<file path="config.mk">
export PLATFORM = ihp-sg13g2
export DESIGN_NAME = pad_pwr_seq
export DESIGN_NICKNAME = d
export VERILOG_FILES = /design/src/rtl/pad_pwr_seq.sv
export SDC_FILE = /design/constraint.sdc
export NUM_CORES = 1
export LEC_CHECK = 0
export BUFFER_PORTS_ARGS = -buffer_cell sg13g2_buf_2
export CAP_MARGIN = 10
export CELL_PAD_IN_SITES_DETAIL_PLACEMENT = 0
export CELL_PAD_IN_SITES_GLOBAL_PLACEMENT = 1
export CORE_ASPECT_RATIO = 2
export CORE_MARGIN = 25
export CORE_UTILIZATION = 38
export DETAILED_ROUTE_END_ITERATION = 8
export PLACE_DENSITY_LB_ADDON = 0.1
export SKIP_CTS_REPAIR_TIMING = 1
export SLEW_MARGIN = 20
export SYNTH_ARGS = -nofsm -noshare
export SYNTH_HDL_FRONTEND = slang
export SYNTH_SLANG_ARGS = --single-unit
</file>
<file path="constraint.sdc">
create_clock -name clk_i -period 4.5 [get_ports clk_i]
set_clock_uncertainty 0.2 [all_clocks]
set_input_delay 0.45 -clock clk_i [delete_from_list [all_inputs] [get_ports clk_i]]
set_output_delay 0.45 -clock clk_i [all_outputs]
set_load 0.01 [all_outputs]
</file>
<file path="src/rtl/pad_pwr_seq.sv">
// pad_pwr_seq: staggered power-up / power-down sequencer for the I/O pad ring.
// Enables pad groups one at a time after a settle period so the shared IO
// supply pads see limited simultaneous switching. Groups are disabled in
// reverse order. Per-pad OE/IE are gated by the registered group enables.
//
// Optional build macro: PAD_PWR_SEQ_TESTMODE_EN
//   Adds test_mode_i. While high, pads bypass the sequencer (OE follows the
//   core request, IE forced on), the FSM and counter freeze, and ready_o is 1.
module pad_pwr_seq #(
    parameter int NUM_GROUPS     = 4,
    parameter int PADS_PER_GRP   = 8,
    parameter int SETTLE_CYCLES  = 256,
    parameter int STAGGER_CYCLES = 16,
    parameter int CNT_W          = 16
) (
    input  logic                                 clk_i,
    input  logic                                 rst_ni,
    input  logic                                 en_i,
`ifdef PAD_PWR_SEQ_TESTMODE_EN
    input  logic                                 test_mode_i,
`endif
    input  logic [NUM_GROUPS*PADS_PER_GRP-1:0]   oe_req_i,
    output logic [NUM_GROUPS*PADS_PER_GRP-1:0]   pad_oe_o,
    output logic [NUM_GROUPS*PADS_PER_GRP-1:0]   pad_ie_o,
    output logic [NUM_GROUPS-1:0]                grp_en_o,
    output logic                                 ready_o,
    output logic                                 busy_o,
    output logic [2:0]                           state_o
);

    localparam int NP = NUM_GROUPS * PADS_PER_GRP;

    localparam logic [CNT_W-1:0]      SETTLE_LOAD  = CNT_W'(SETTLE_CYCLES - 1);
    localparam logic [CNT_W-1:0]      STAGGER_LOAD = CNT_W'(STAGGER_CYCLES - 1);
    localparam logic [CNT_W-1:0]      CNT_ONE      = CNT_W'(1);
    localparam logic [NUM_GROUPS-1:0] GRP_ONE      = NUM_GROUPS'(1);

    typedef enum logic [2:0] {
        ST_OFF     = 3'd0,
        ST_SETTLE  = 3'd1,
        ST_RAMP_UP = 3'd2,
        ST_ON      = 3'd3,
        ST_RAMP_DN = 3'd4
    } state_t;

    state_t                  state_reg;
    logic [CNT_W-1:0]        cnt_reg;
    logic [NUM_GROUPS-1:0]   grp_en_reg;
    logic                    ready_reg;
    logic                    busy_reg;

    // Freeze request for the sequencer; only the test-mode build can assert it.
    logic hold;
`ifdef PAD_PWR_SEQ_TESTMODE_EN
    assign hold = test_mode_i;
`else
    assign hold = 1'b0;
`endif

    // Thermometer neighbours of the current group vector: one more / one fewer group.
    logic [NUM_GROUPS-1:0] grp_up;
    logic [NUM_GROUPS-1:0] grp_dn;
    logic                  grp_full;
    logic                  grp_dn_empty;

    assign grp_up       = (grp_en_reg << 1) | GRP_ONE;
    assign grp_dn       = grp_en_reg >> 1;
    assign grp_full     = &grp_en_reg;
    assign grp_dn_empty = (grp_dn == '0);

    // Sequencer FSM with registered group enables, ready and busy.
    always_ff @(posedge clk_i or negedge rst_ni) begin
        if (!rst_ni) begin
            state_reg  <= ST_OFF;
            cnt_reg    <= '0;
            grp_en_reg <= '0;
            ready_reg  <= 1'b0;
            busy_reg   <= 1'b0;
        end else if (!hold) begin
            case (state_reg)
                ST_OFF: begin
                    if (en_i) begin
                        state_reg <= ST_SETTLE;
                        cnt_reg   <= SETTLE_LOAD;
                        busy_reg  <= 1'b1;
                    end
                end

                ST_SETTLE: begin
                    if (!en_i) begin
                        // Aborted before any group was enabled.
                        state_reg <= ST_OFF;
                        cnt_reg   <= '0;
                        busy_reg  <= 1'b0;
                    end else if (cnt_reg == '0) begin
                        state_reg  <= ST_RAMP_UP;
                        grp_en_reg <= GRP_ONE;
                        cnt_reg    <= STAGGER_LOAD;
                    end else begin
                        cnt_reg <= cnt_reg - CNT_ONE;
                    end
                end

                ST_RAMP_UP: begin
                    if (!en_i) begin
                        // Reverse immediately: drop the top group on this edge.
                        grp_en_reg <= grp_dn;
                        if (grp_dn_empty) begin
                            state_reg <= ST_OFF;
                            cnt_reg   <= '0;
                            busy_reg  <= 1'b0;
                        end else begin
                            state_reg <= ST_RAMP_DN;
                            cnt_reg   <= STAGGER_LOAD;
                        end
                    end else if (cnt_reg == '0) begin
                        if (grp_full) begin
                            // Last group has had its full stagger interval.
                            state_reg <= ST_ON;
                            ready_reg <= 1'b1;
                            busy_reg  <= 1'b0;
                        end else begin
                            grp_en_reg <= grp_up;
                            cnt_reg    <= STAGGER_LOAD;
                        end
                    end else begin
                        cnt_reg <= cnt_reg - CNT_ONE;
                    end
                end

                ST_ON: begin
                    if (!en_i) begin
                        ready_reg  <= 1'b0;
                        grp_en_reg <= grp_dn;
                        if (grp_dn_empty) begin
                            state_reg <= ST_OFF;
                            cnt_reg   <= '0;
                        end else begin
                            state_reg <= ST_RAMP_DN;
                            cnt_reg   <= STAGGER_LOAD;
                            busy_reg  <= 1'b1;
                        end
                    end
                end

                ST_RAMP_DN: begin
                    if (en_i) begin
                        // Resume ramping up from the current top; no settle needed.
                        state_reg  <= ST_RAMP_UP;
                        grp_en_reg <= grp_up;
                        cnt_reg    <= STAGGER_LOAD;
                    end else if (cnt_reg == '0) begin
                        grp_en_reg <= grp_dn;
                        if (grp_dn_empty) begin
                            state_reg <= ST_OFF;
                            cnt_reg   <= '0;
                            busy_reg  <= 1'b0;
                        end else begin
                            cnt_reg <= STAGGER_LOAD;
                        end
                    end else begin
                        cnt_reg <= cnt_reg - CNT_ONE;
                    end
                end

                default: begin
                    state_reg  <= ST_OFF;
                    cnt_reg    <= '0;
                    grp_en_reg <= '0;
                    ready_reg  <= 1'b0;
                    busy_reg   <= 1'b0;
                end
            endcase
        end
    end

    // Per-pad gating: each pad follows the enable of the group it belongs to.
    for (genvar gi = 0; gi < NP; gi++) begin : g_pad
        localparam int GRP = gi / PADS_PER_GRP;
        assign pad_oe_o[gi] = hold ? oe_req_i[gi] : (grp_en_reg[GRP] & oe_req_i[gi]);
        assign pad_ie_o[gi] = hold | grp_en_reg[GRP];
    end

    assign grp_en_o = grp_en_reg;
    assign ready_o  = ready_reg | hold;
    assign busy_o   = busy_reg;
    assign state_o  = state_reg;

endmodule
</file>
Yosys cells after proc, flatten, opt, wreduce, memory -nomap -nowiden
Cells that the tools add are included.

Register bits: 25. Input port bits: 35. Bits in read-only memories: 0. Output and inout port bits: 73. Latch bits: 0. Bits in writable memories: 0. Logic and storage cells: 119. Memories: 0.

Reductions and logical operators: 10. Divide/modulo/power cells: 0. Multipliers: 0. Add/subtract/negate cells: 1. Multiplexer cells: 47. Bitwise gates (word level): 34. Shifts and indexed selects: 0. Eq/ne operators: 22. Magnitude comparators: 0.

Operators by type and width (count): 2-to-1 mux 16 bit (9); case mux 16 bit (5 select lines) (1); 2-to-1 mux 4 bit (9); 2-to-1 mux 3 bit (11); AND 1 bit (32); inequality test 2 bit, second input constant (11); case mux 4 bit (5 select lines) (1); inequality test 3 bit, second input constant (6); zero test 16 bit (1); subtractor 16 x 1 -> 16 bit, second input constant (1); case mux 3 bit (5 select lines) (1); AND reduction 7 bit (2); 2-to-1 mux 1 bit (13); AND reduction 8 bit (1); == test 3 x 2 -> 1 bit, second input constant (2); case mux 1 bit (5 select lines) (1); AND reduction 5 bit (1); zero test 4 bit (1); inequality test 4 bit, second input constant (1); AND reduction 4 bit (1); == test 3 x 1 -> 1 bit, second input constant (1); == test 3 bit, second input constant (1); zero test 3 bit (1); case mux 1 bit (3 select lines) (1); 3 further kinds (4).

Longest topological paths before layout
Gate-level depths: netlist of run 1.

Depth in word-level cells: 5. Gate-level depth with buffers: 8. Gate-level depth less buffers: 6.

Worst setup path after synthesis of run 1
Ideal clock, no wire load.

Path kind: input port to flip-flop. From: input port en_i. To: register cnt_reg[9]. Path slack: 2891 ps. Arrival: 1281 ps. Library setup time: 128 ps. Path buffers: 2. Cell stages on the path: 8. Cell sequence: buf_1 > nor2b_1 > a22oi_1 > a21o_1 > buf_1 > nor2_1 > o21ai_1 > o21ai_1.

Cells in the longest elaborated chain, start to end: 2. Elaborated cells on any way between the ends: 8. Classes of those cells: eq/ne: 3; mux: 4; reduce/logical: 1.

RTL lines: start: declaration (line 18) `input logic en_i,`; 2-to-1 mux 16 bit, or another cell as far along (line 147) `if (en_i) begin`; case mux 16 bit (5 select lines) / AND reduction 3 bit (equally long branches); end signal: assignment (line 100) `cnt_reg <= cnt_reg - CNT_ONE;`; end signal: assignment (line 127) `cnt_reg <= cnt_reg - CNT_ONE;`; end signal: assignment (line 162) `cnt_reg <= cnt_reg - CNT_ONE;`; end: declaration (line 47) `logic [CNT_W-1:0] cnt_reg;`.

Several ways; a longest one is shown, not always the timed one. A chain may end at the register's enable or synchronous reset.

Final worst setup path of run 1
From: register cnt_reg[8]. To: register cnt_reg[8].

Cells in the longest elaborated chain, start to end: 4. Elaborated cells on any way between the ends: 11. Classes of those cells: add/sub: 1; eq/ne: 1; mux: 7; reduce/logical: 2.

RTL lines: subtractor 16 x 1 -> 16 bit / zero test 16 bit (equally long branches); 2-to-1 mux 16 bit (on tied branches) (line 152, 116, 95); 2-to-1 mux 16 bit (on tied branches) (line 147, 105, 90); case mux 16 bit (5 select lines) (line 80) `case (state_reg)`.

Several ways; a longest one is shown, not always the timed one.

==> Flow_metrics.wiki, run 1 <==
{| class="wikitable"
! Metric !! Value
|-
| Count of vias placed by the detailed router || 2275
|-
| VDD IR max || around 2.5 mV
|-
| Number of I/O port buffers || between 100 and 150
|-
| R2r endpoint || cnt_reg[8]
|-
| Most used DFF post-synth || dfrbpq_1
|-
| # nets final || between 400 and 500
|-
| Number of levels in the clock H-tree || 2
|-
| Final period util || 45.14%
|-
| Overall track demand over capacity in global routing || a little under 7%
|-
| Post-synthesis cell area || between 3000 and 4000 um^2
|-
| CTS tree || built
|-
| Clock latency at the later pin of the worst-skew pair || 0.19 ns
|-
| Gate count of the mapped netlist || between 200 and 300
|-
| Portion of synthesized cell area occupied by the leading cell type || about a third
|-
| Standby leakage power || slightly above 300 nW
|-
| Total Negative Setup Slacks || 0 ns
|-
| Cell type with the largest total area after synthesis || dfrbpq_1
|-
| Number of antenna-violating nets in the routed design || 0
|-
| Average wire length per cell after detail routing || 29.45 um
|-
| Launch instance of the worst min-delay path || cnt_reg[15]
|-
| Fillcell total || a little over 600
|-
| Global-route wire length before repair || 16.18 mm
|-
| Die Span X || approximately 120 um
|-
| Number of design-rule violations left by the first detailed-router iteration || 156
|-
| Number of distinct library cells after synthesis || 30
|-
| Critical Path, Cell by Cell || nor4_2, nand4_1, or3_1, a221oi_1, buf_1, buf_1, a21oi_1, o21ai_1
|-
| CTS root buffer || buf_4
|-
| Max FFs per register || 16
|-
| Mean cell area of the mapped netlist || between 10 and 15 um^2
|-
| Max-slew headroom || ~80%
|-
| Final weighted congestion in routability-driven placement || approximately 0.56
|-
| Area of the core || between 9000 and 10000 um^2
|-
| CTS max path bufs || 2
|-
| Type of the most critical hold path || reg2reg
|-
| Master of the slowest instance on the critical path || a221oi_1
|-
| Most instantiated cells after synthesis || 45 x buf_1, 38 x and2_1, 36 x o21ai_1
|-
| CP Max Fanout || 8
|-
| Top cells by area in the synthesized netlist || dfrbpq_1 34%, and2_1 9.6%, buf_1 9.1%
|-
| Starting density of the core || around two fifths
|-
| Metal4 layer usage reported by global route || less than 1%
|-
| Placed cell count || approximately 370
|-
| Initial antenna violation count || 0
|-
| Metal2 Usage GRT || roughly a fifth
|-
| Detailed-router iteration count before antenna repair || 4
|-
| Layout Cells excl Fill || approximately 380
|-
| Worst-path clk slew || approximately 0.050 ns
|-
| Max-slew violation count || 0
|-
| Most used standard cell by instance count after synthesis || buf_1
|-
| Logic pwr share || a little under half
|-
| Internal power of the cells || between 0.0006 and 0.0007 W
|-
| Total power density per cell area || between 200 and 250 nW/um^2
|-
| Number of buffers and inverters on the critical path || 2
|-
| Pins over their fanout limit || 0
|-
| Die outline area || ~22000 um^2
|-
| Number of well taps || 0
|-
| Busiest grt layer || Metal2
|-
| Slowest Stage Delay on Critical Path || 0.33 ns
|-
| Vertical extent of the die || between 150 and 200 um
|-
| Cell repeated most along the worst path || buf_1
|-
| Critical Path Sink Type || register
|-
| Area growth, synth to finish || 25.50%
|-
| Fraction of power consumed by sequential logic || 43.1%
|-
| Power spent charging and discharging nets || 0.0003759 W
|-
| Portion of total power attributed to the clock network || around a tenth
|-
| Final Hold Vio Count || 0
|-
| Overflow after GRT || 0
|-
| Startpoint of the worst register-to-register path || cnt_reg[8]
|-
| Switching Fraction || a little under two fifths
|-
| Antenna Diode Count || 0
|-
| Mapped Nets || between 300 and 400
|-
| Site row count || 36
|-
| Maximum frequency from static timing analysis || 492.3 MHz
|-
| Worst-Margin Slew || between 0.5 and 0.6 ns
|-
| CTS sink count || 25
|-
| Data arrival, critical path || ~1.9 ns
|-
| Half-perimeter wire length of the detailed placement result || approximately 9.6 mm
|-
| Post-route DRC || 0
|-
| Hold-critical path depth || 1
|-
| Yosys warning total || 1
|-
| Launching element type of the critical path || register
|-
| Final min period || 2.031 ns
|-
| Result of the run || finished clean
|-
| Global-route Metal3 utilization || 7.808%
|-
| Post-detailed-route via-to-cell ratio || around 6
|-
| Max-cap violations || 0
|-
| # IOs || roughly 110
|-
| Share of final-layout standard cells stronger than drive strength 1 || a little under a third
|-
| Number of setup violations in the final report || 0
|-
| Wire length after detailed routing || approximately 11 mm
|-
| Critical path required time || between 4 and 5 ns
|-
| Crit Path Class || reg2reg
|-
| R2R depth || 8
|-
| Post-synthesis sequential area ratio || roughly a third
|-
| Number of global-route vias before repair || about 2100
|-
| Register bit total from synthesis || 25
|-
| Cell family with the largest share of critical-path delay || simple AND/OR/NAND/NOR gates
|-
| Largest net degree at the start of global routing || 9
|-
| Number of buffers created by CTS || 5
|-
| Register-to-Register Setup Slack || 2.47 ns
|-
| Setup repair after global routing missed its margin || false
|-
| Hold Crit Endpoint || cnt_reg[15]
|}
==> routing by layer <==
metal   vias up  routed length (um)
Metal4        0                 623
Metal3       93                3856
Metal1     1156                   -
Metal5        -                   0
Metal2     1026                6739
==> stage by stage <==
stage / setup slack (ns) / total power, W / hold WS (ns) / util, % / area, um^2
after floorplan: 2.891 / 0.0007369 / 0.06414 / - / 3600
after global placement: 2.396 / 0.0009121 / 0.07667 / 47.75 / 4429
after detailed placement: 2.359 / 0.0009114 / 0.07765 / 47.75 / 4429
after CTS: 2.463 / 0.001008 / 0.09114 / 48.71 / 4518
after global routing: 2.321 / 0.001072 / 0.1083 / 48.71 / 4518
final: 2.469 / 0.001002 / 0.08915 / 48.71 / 4518
==> final cells by class <==
| class | count | area (um^2) | area share [%] |
|---|---|---|---|
| Multi-Input combinational cell | 203 | 1972 | 43.65 |
| Sequential cell | 25 | 1225 | 27.11 |
| Timing Repair Buffer | 137 | 1188 | 26.31 |
| Clock buffer | 5 | 72.58 | 1.606 |
| Inverter | 8 | 43.55 | 0.9639 |
| Clock inverter | 3 | 16.33 | 0.3614 |
==> layout by cell type, fill, tap and decap left out, types with 6 or more instances in the layout <==
cell type  instances
mux2_1             6
buf_1             30
nor3_1            10
nand3_1            6
nand2_1           16
buf_2            107
nor2_1            24
and2_1            38
a21oi_1           15
inv_1             11
dfrbpq_1          25
o21ai_1           36
nor2b_1           10
==> cells by family (layout without fill, tap and decap cells) <==
logic type / after synthesis / count (layout) / synth area share (%)
compound gates: 67 / 67 / 18.54
xor+xnor: 2 / 2 / 0.8065
buf+inv: 56 / 153 / 11.19
flops: 25 / 25 / 34.02
mux: 6 / 6 / 3.024
simple gates: 128 / 128 / 32.41
==> power groups by stage <==
stage	Clock (W)	Combinational, W	Sequential, W
final	0.0000965	0.000474	0.000432
after global routing	0.000107	0.000527	0.000438
after CTS	0.0000979	0.000477	0.000432
after detailed placement	0	0.000475	0.000437
after global placement	0	0.000477	0.000435
after floorplan	0	0.000310	0.000427
==> worst max-delay path by stage <==
stage / start / to / slack (ns) / cells past startpoint
finish: cnt_reg[8] / cnt_reg[8] / 2.47 / 8
global route: state_o[1] / cnt_reg[12] / 2.32 / 8
CTS: grp_en_o[1] / cnt_reg[8] / 2.46 / 7
detailed placement: en_i / cnt_reg[8] / 2.36 / 8
global placement: en_i / cnt_reg[12] / 2.40 / 8
floorplan: en_i / cnt_reg[9] / 2.89 / 8
No activity file was read; power rests on OpenSTA's default activity.
==> inputs of run 2 (changes only) <==
Settings changed: ABC_AREA from default to 1, CORE_UTILIZATION 38 to 33.
Clock period 4.5 ns to 1.9 ns, I/O delays scaled along.
==> run 2 against run 1 <==
The flow now finishes with violations (setup timing). Non-clock buffer count increased by 19. First-iteration DRC count decreased by 3.2%. Wire length decreased by 6.2%. Fmax increased by 4.0%. Via count decreased by 5.3%. Global-route usage decreased by 0.53 points. Sequential share of layout area decreased by 1.7 points. Sequential power increased by 130%. Largest cell class unchanged.
==> Flow_metrics.wiki, run 2 <==
{| class="wikitable"
! Metric !! Value
|-
| CP Max Fanout || 4 (was 8)
|-
| Worst-path clk slew || 0.03 ns (was 0.05 ns)
|-
| Crit Path Class || reg2reg (unchanged)
|-
| Final min period || 1.953 ns (was 2.031 ns)
|-
| Top cells by area in the synthesized netlist || dfrbpq_1 35%, nand2_1 14%, inv_1 10% (was dfrbpq_1 34%, and2_1 9.6%, buf_1 9.1%)
|-
| Number of setup violations in the final report || 9 (was 0)
|-
| Violated checks || setup timing
|-
| Number of levels in the clock H-tree || 2 (unchanged)
|-
| Max-cap violations || 0 (unchanged)
|-
| Post-synthesis sequential area ratio || 35.47% (was 34.02%)
|-
| Global-route wire length before repair || 15.60 mm (was 16.18 mm)
|-
| Share of final-layout standard cells stronger than drive strength 1 || 35.00% (was 30.45%)
|-
| Post-route DRC || 0 (unchanged)
|-
| Clock latency at the later pin of the worst-skew pair || 0.15 ns (was 0.19 ns)
|-
| Most used DFF post-synth || dfrbpq_1 (unchanged)
|-
| Critical path required time || 1.73 ns (was 4.37 ns)
|-
| VDD IR max || 5.123 mV (was 2.486 mV)
|-
| CTS sink count || 25 (unchanged)
|-
| Pins over their fanout limit || 0 (unchanged)
|-
| Pre-CTS worst setup slack || -0.1123 ns (was 2.359 ns)
|-
| Number of I/O port buffers || 107 (unchanged)
|-
| Die outline area || 23810 um^2 (was 22300 um^2)
|-
| Number of design-rule violations left by the first detailed-router iteration || 151 (was 156)
|-
| CTS tree || built (unchanged)
|-
| Antenna Diode Count || 0 (unchanged)
|-
| Final weighted congestion in routability-driven placement || 0.5878 (was 0.5610)
|-
| Max FFs per register || 16 (unchanged)
|-
| Detailed-router iteration count before antenna repair || 4 (unchanged)
|-
| Worst-Margin Slew || 0.2557 ns (was 0.5250 ns)
|-
| Yosys warning total || 1 (unchanged)
|-
| Wire length after detailed routing || 10.52 mm (was 11.22 mm)
|-
| Post-detailed-route via-to-cell ratio || 4.895 (was 5.971)
|-
| Total Negative Setup Slacks || -0.2776 ns (was 0 ns)
|-
| Launching element type of the critical path || register (unchanged)
|-
| Number of distinct library cells after synthesis || 22 (was 30)
|-
| # nets final || 474 (was 415)
|-
| Site row count || 37 (was 36)
|-
| # IOs || 108 (unchanged)
|-
| Type of the most critical hold path || in2async (was reg2reg)
|-
| Maximum frequency from static timing analysis || 512.0 MHz (was 492.3 MHz)
|-
| Result of the run || finished, violations left (was finished clean)
|-
| Gate count of the mapped netlist || 314 (was 284)
|-
| Setup repair after global routing missed its margin || true (was false)
|-
| Final period util || 102.8% (was 45.14%)
|-
| Overall track demand over capacity in global routing || 6.203% (was 6.734%)
|-
| Register-to-Register Setup Slack || -0.05 ns (was 2.47 ns)
|-
| Post-synthesis cell area || 3453 um^2 (was 3600 um^2)
|-
| Cell type with the largest total area after synthesis || dfrbpq_1 (unchanged)
|-
| Mapped Nets || 349 (was 319)
|-
| Most frequent cells in the layout || 110 x buf_2, 67 x inv_1, 54 x nand2_1, 39 x buf_1, 28 x nor2_1 (was 107 x buf_2, 38 x and2_1, 36 x o21ai_1, 30 x buf_1, 25 x dfrbpq_1)
|-
| Critical Path Sink Type || register (unchanged)
|-
| Count of vias placed by the detailed router || 2154 (was 2275)
|-
| CTS max path bufs || 2 (unchanged)
|-
| Final critical-path setup slack || -0.05306 ns (was 2.469 ns)
|-
| Max-slew violation count || 0 (unchanged)
|-
| Standby leakage power || 344.6 nW (was 311.8 nW)
|-
| Data arrival, critical path || 1.79 ns (was 1.90 ns)
|-
| Register bit total from synthesis || 25 (unchanged)
|-
| Fillcell total || 654 (was 615)
|-
| Number of global-route vias before repair || 2137 (was 2124)
|-
| Initial antenna violation count || 0 (unchanged)
|-
| Number of well taps || 0 (unchanged)
|-
| Portion of synthesized cell area occupied by the leading cell type || 35.47% (was 34.02%)
|-
| Area growth, synth to finish || 39.83% (was 25.50%)
|-
| Average wire length per cell after detail routing || 23.91 um (was 29.45 um)
|-
| Most common cell after layout, fill and taps aside || buf_2 (unchanged)
|-
| Half-perimeter wire length of the detailed placement result || 9.085 mm (was 9.615 mm)
|-
| Mean cell area of the mapped netlist || 11.00 um^2 (was 12.68 um^2)
|-
| Die Span X || 122.3 um (was 118.8 um)
|-
| Starting density of the core || 34.52% (was 38.81%)
|-
| Total power density per cell area || 495.8 nW/um^2 (was 221.8 nW/um^2)
|-
| Area of the core || 10000 um^2 (was 9275 um^2)
|-
| Overflow after GRT || 0 (unchanged)
|-
| Max-slew headroom || 89.80% (was 79.06%)
|-
| Largest net degree at the start of global routing || 9 (unchanged)
|-
| CTS root buffer || buf_8 (was buf_4)
|-
| Overall Power || 0.002394 W (was 0.001002 W)
|-
| Vertical extent of the die || 194.7 um (was 187.6 um)
|-
| Most instantiated cells after synthesis || 66 x nand2_1, 65 x inv_1, 37 x buf_1 (was 45 x buf_1, 38 x and2_1, 36 x o21ai_1)
|-
| Final Hold Vio Count || 0 (unchanged)
|-
| Number of buffers created by CTS || 5 (unchanged)
|-
| Number of antenna-violating nets in the routed design || 0 (unchanged)
|-
| Most used standard cell by instance count after synthesis || nand2_1 (was buf_1)
|}
[run 2: cells by family after synthesis]
family                    after synthesis  synth area share (%)
xor gates and xnor gates                4                 1.682
and+or+nand+nor                       132                 30.64
buffers and inverters                 103                 18.45
DFF                                    25                 35.47
AOI/OAI and AO/OA                      50                 13.76
[run 2: worst max-delay path, stage by stage (launching register included)]
cell	delay, ns
dfrbpq_2	0.18
nor2_2	0.06
nand4_1	0.16
nor3_2	0.16
nand3_1	0.18
nor2_2	0.09
nand3_1	0.11
nor3_2	0.12
nand3_1	0.09
buf_4	0.10
a21oi_2	0.09
nand3_1	0.11
buf_4	0.11
nand2_2	0.04
nand2_2	0.05
[run 2: through the flow]
stage          hold slack [ns]  utilization [%]  cells  instance area (um^2)
2_1_floorplan          0.07904                -    314                  3480
3_3_place_gp           0.09137            45.11    426                  4512
3_5_place_dp            0.1060            45.11    426                  4512
4_1_cts                0.07651            46.45    434                  4647
5_1_grt                0.09117            48.27    440                  4828
6_report               0.08116            48.27    440                  4828
[run 2: per-layer routing]
metal | routed length, um | up-vias | track usage (%)
Metal5 | 0 | - | 0
Metal4 | 299 | 0 | 0
Metal3 | 3820 | 44 | 8.195
Metal2 | 6400 | 898 | 17.44
Metal1 | - | 1212 | -
[run 2: power breakdown]
group	total (W)	switching [W]	internal [W]
clock	0.000344	0.000144	0.000199
sequential	0.000984	0.0000648	0.000920
combinational	0.00107	0.000617	0.000448
[run 2: path summary, 6_finish.rpt]
| kind | start | endpoint | cells past startpoint |
|---|---|---|---|
| worst min register to register | ready_reg | ready_reg | 2 |
| worst max-delay path | cnt_reg[1] | grp_en_o[2] | 14 |
| worst max register to register | cnt_reg[1] | grp_en_o[2] | 14 |
| worst min-delay path | rst_ni | busy_o | 1 |
| min in group clk_i | ready_reg | ready_reg | 2 |
| max in group asynchronous | rst_ni | cnt_reg[8] | 2 |
[run 2: final cells by class]
class	count	area [um^2]	area share [%]
clock buffer	5	117.9	2.443
clock inverter	3	16.33	0.3382
inverter	65	355.6	7.366
multi-input combinational	186	1691	35.02
sequential	25	1228	25.44
timing repair buffer	156	1419	29.39
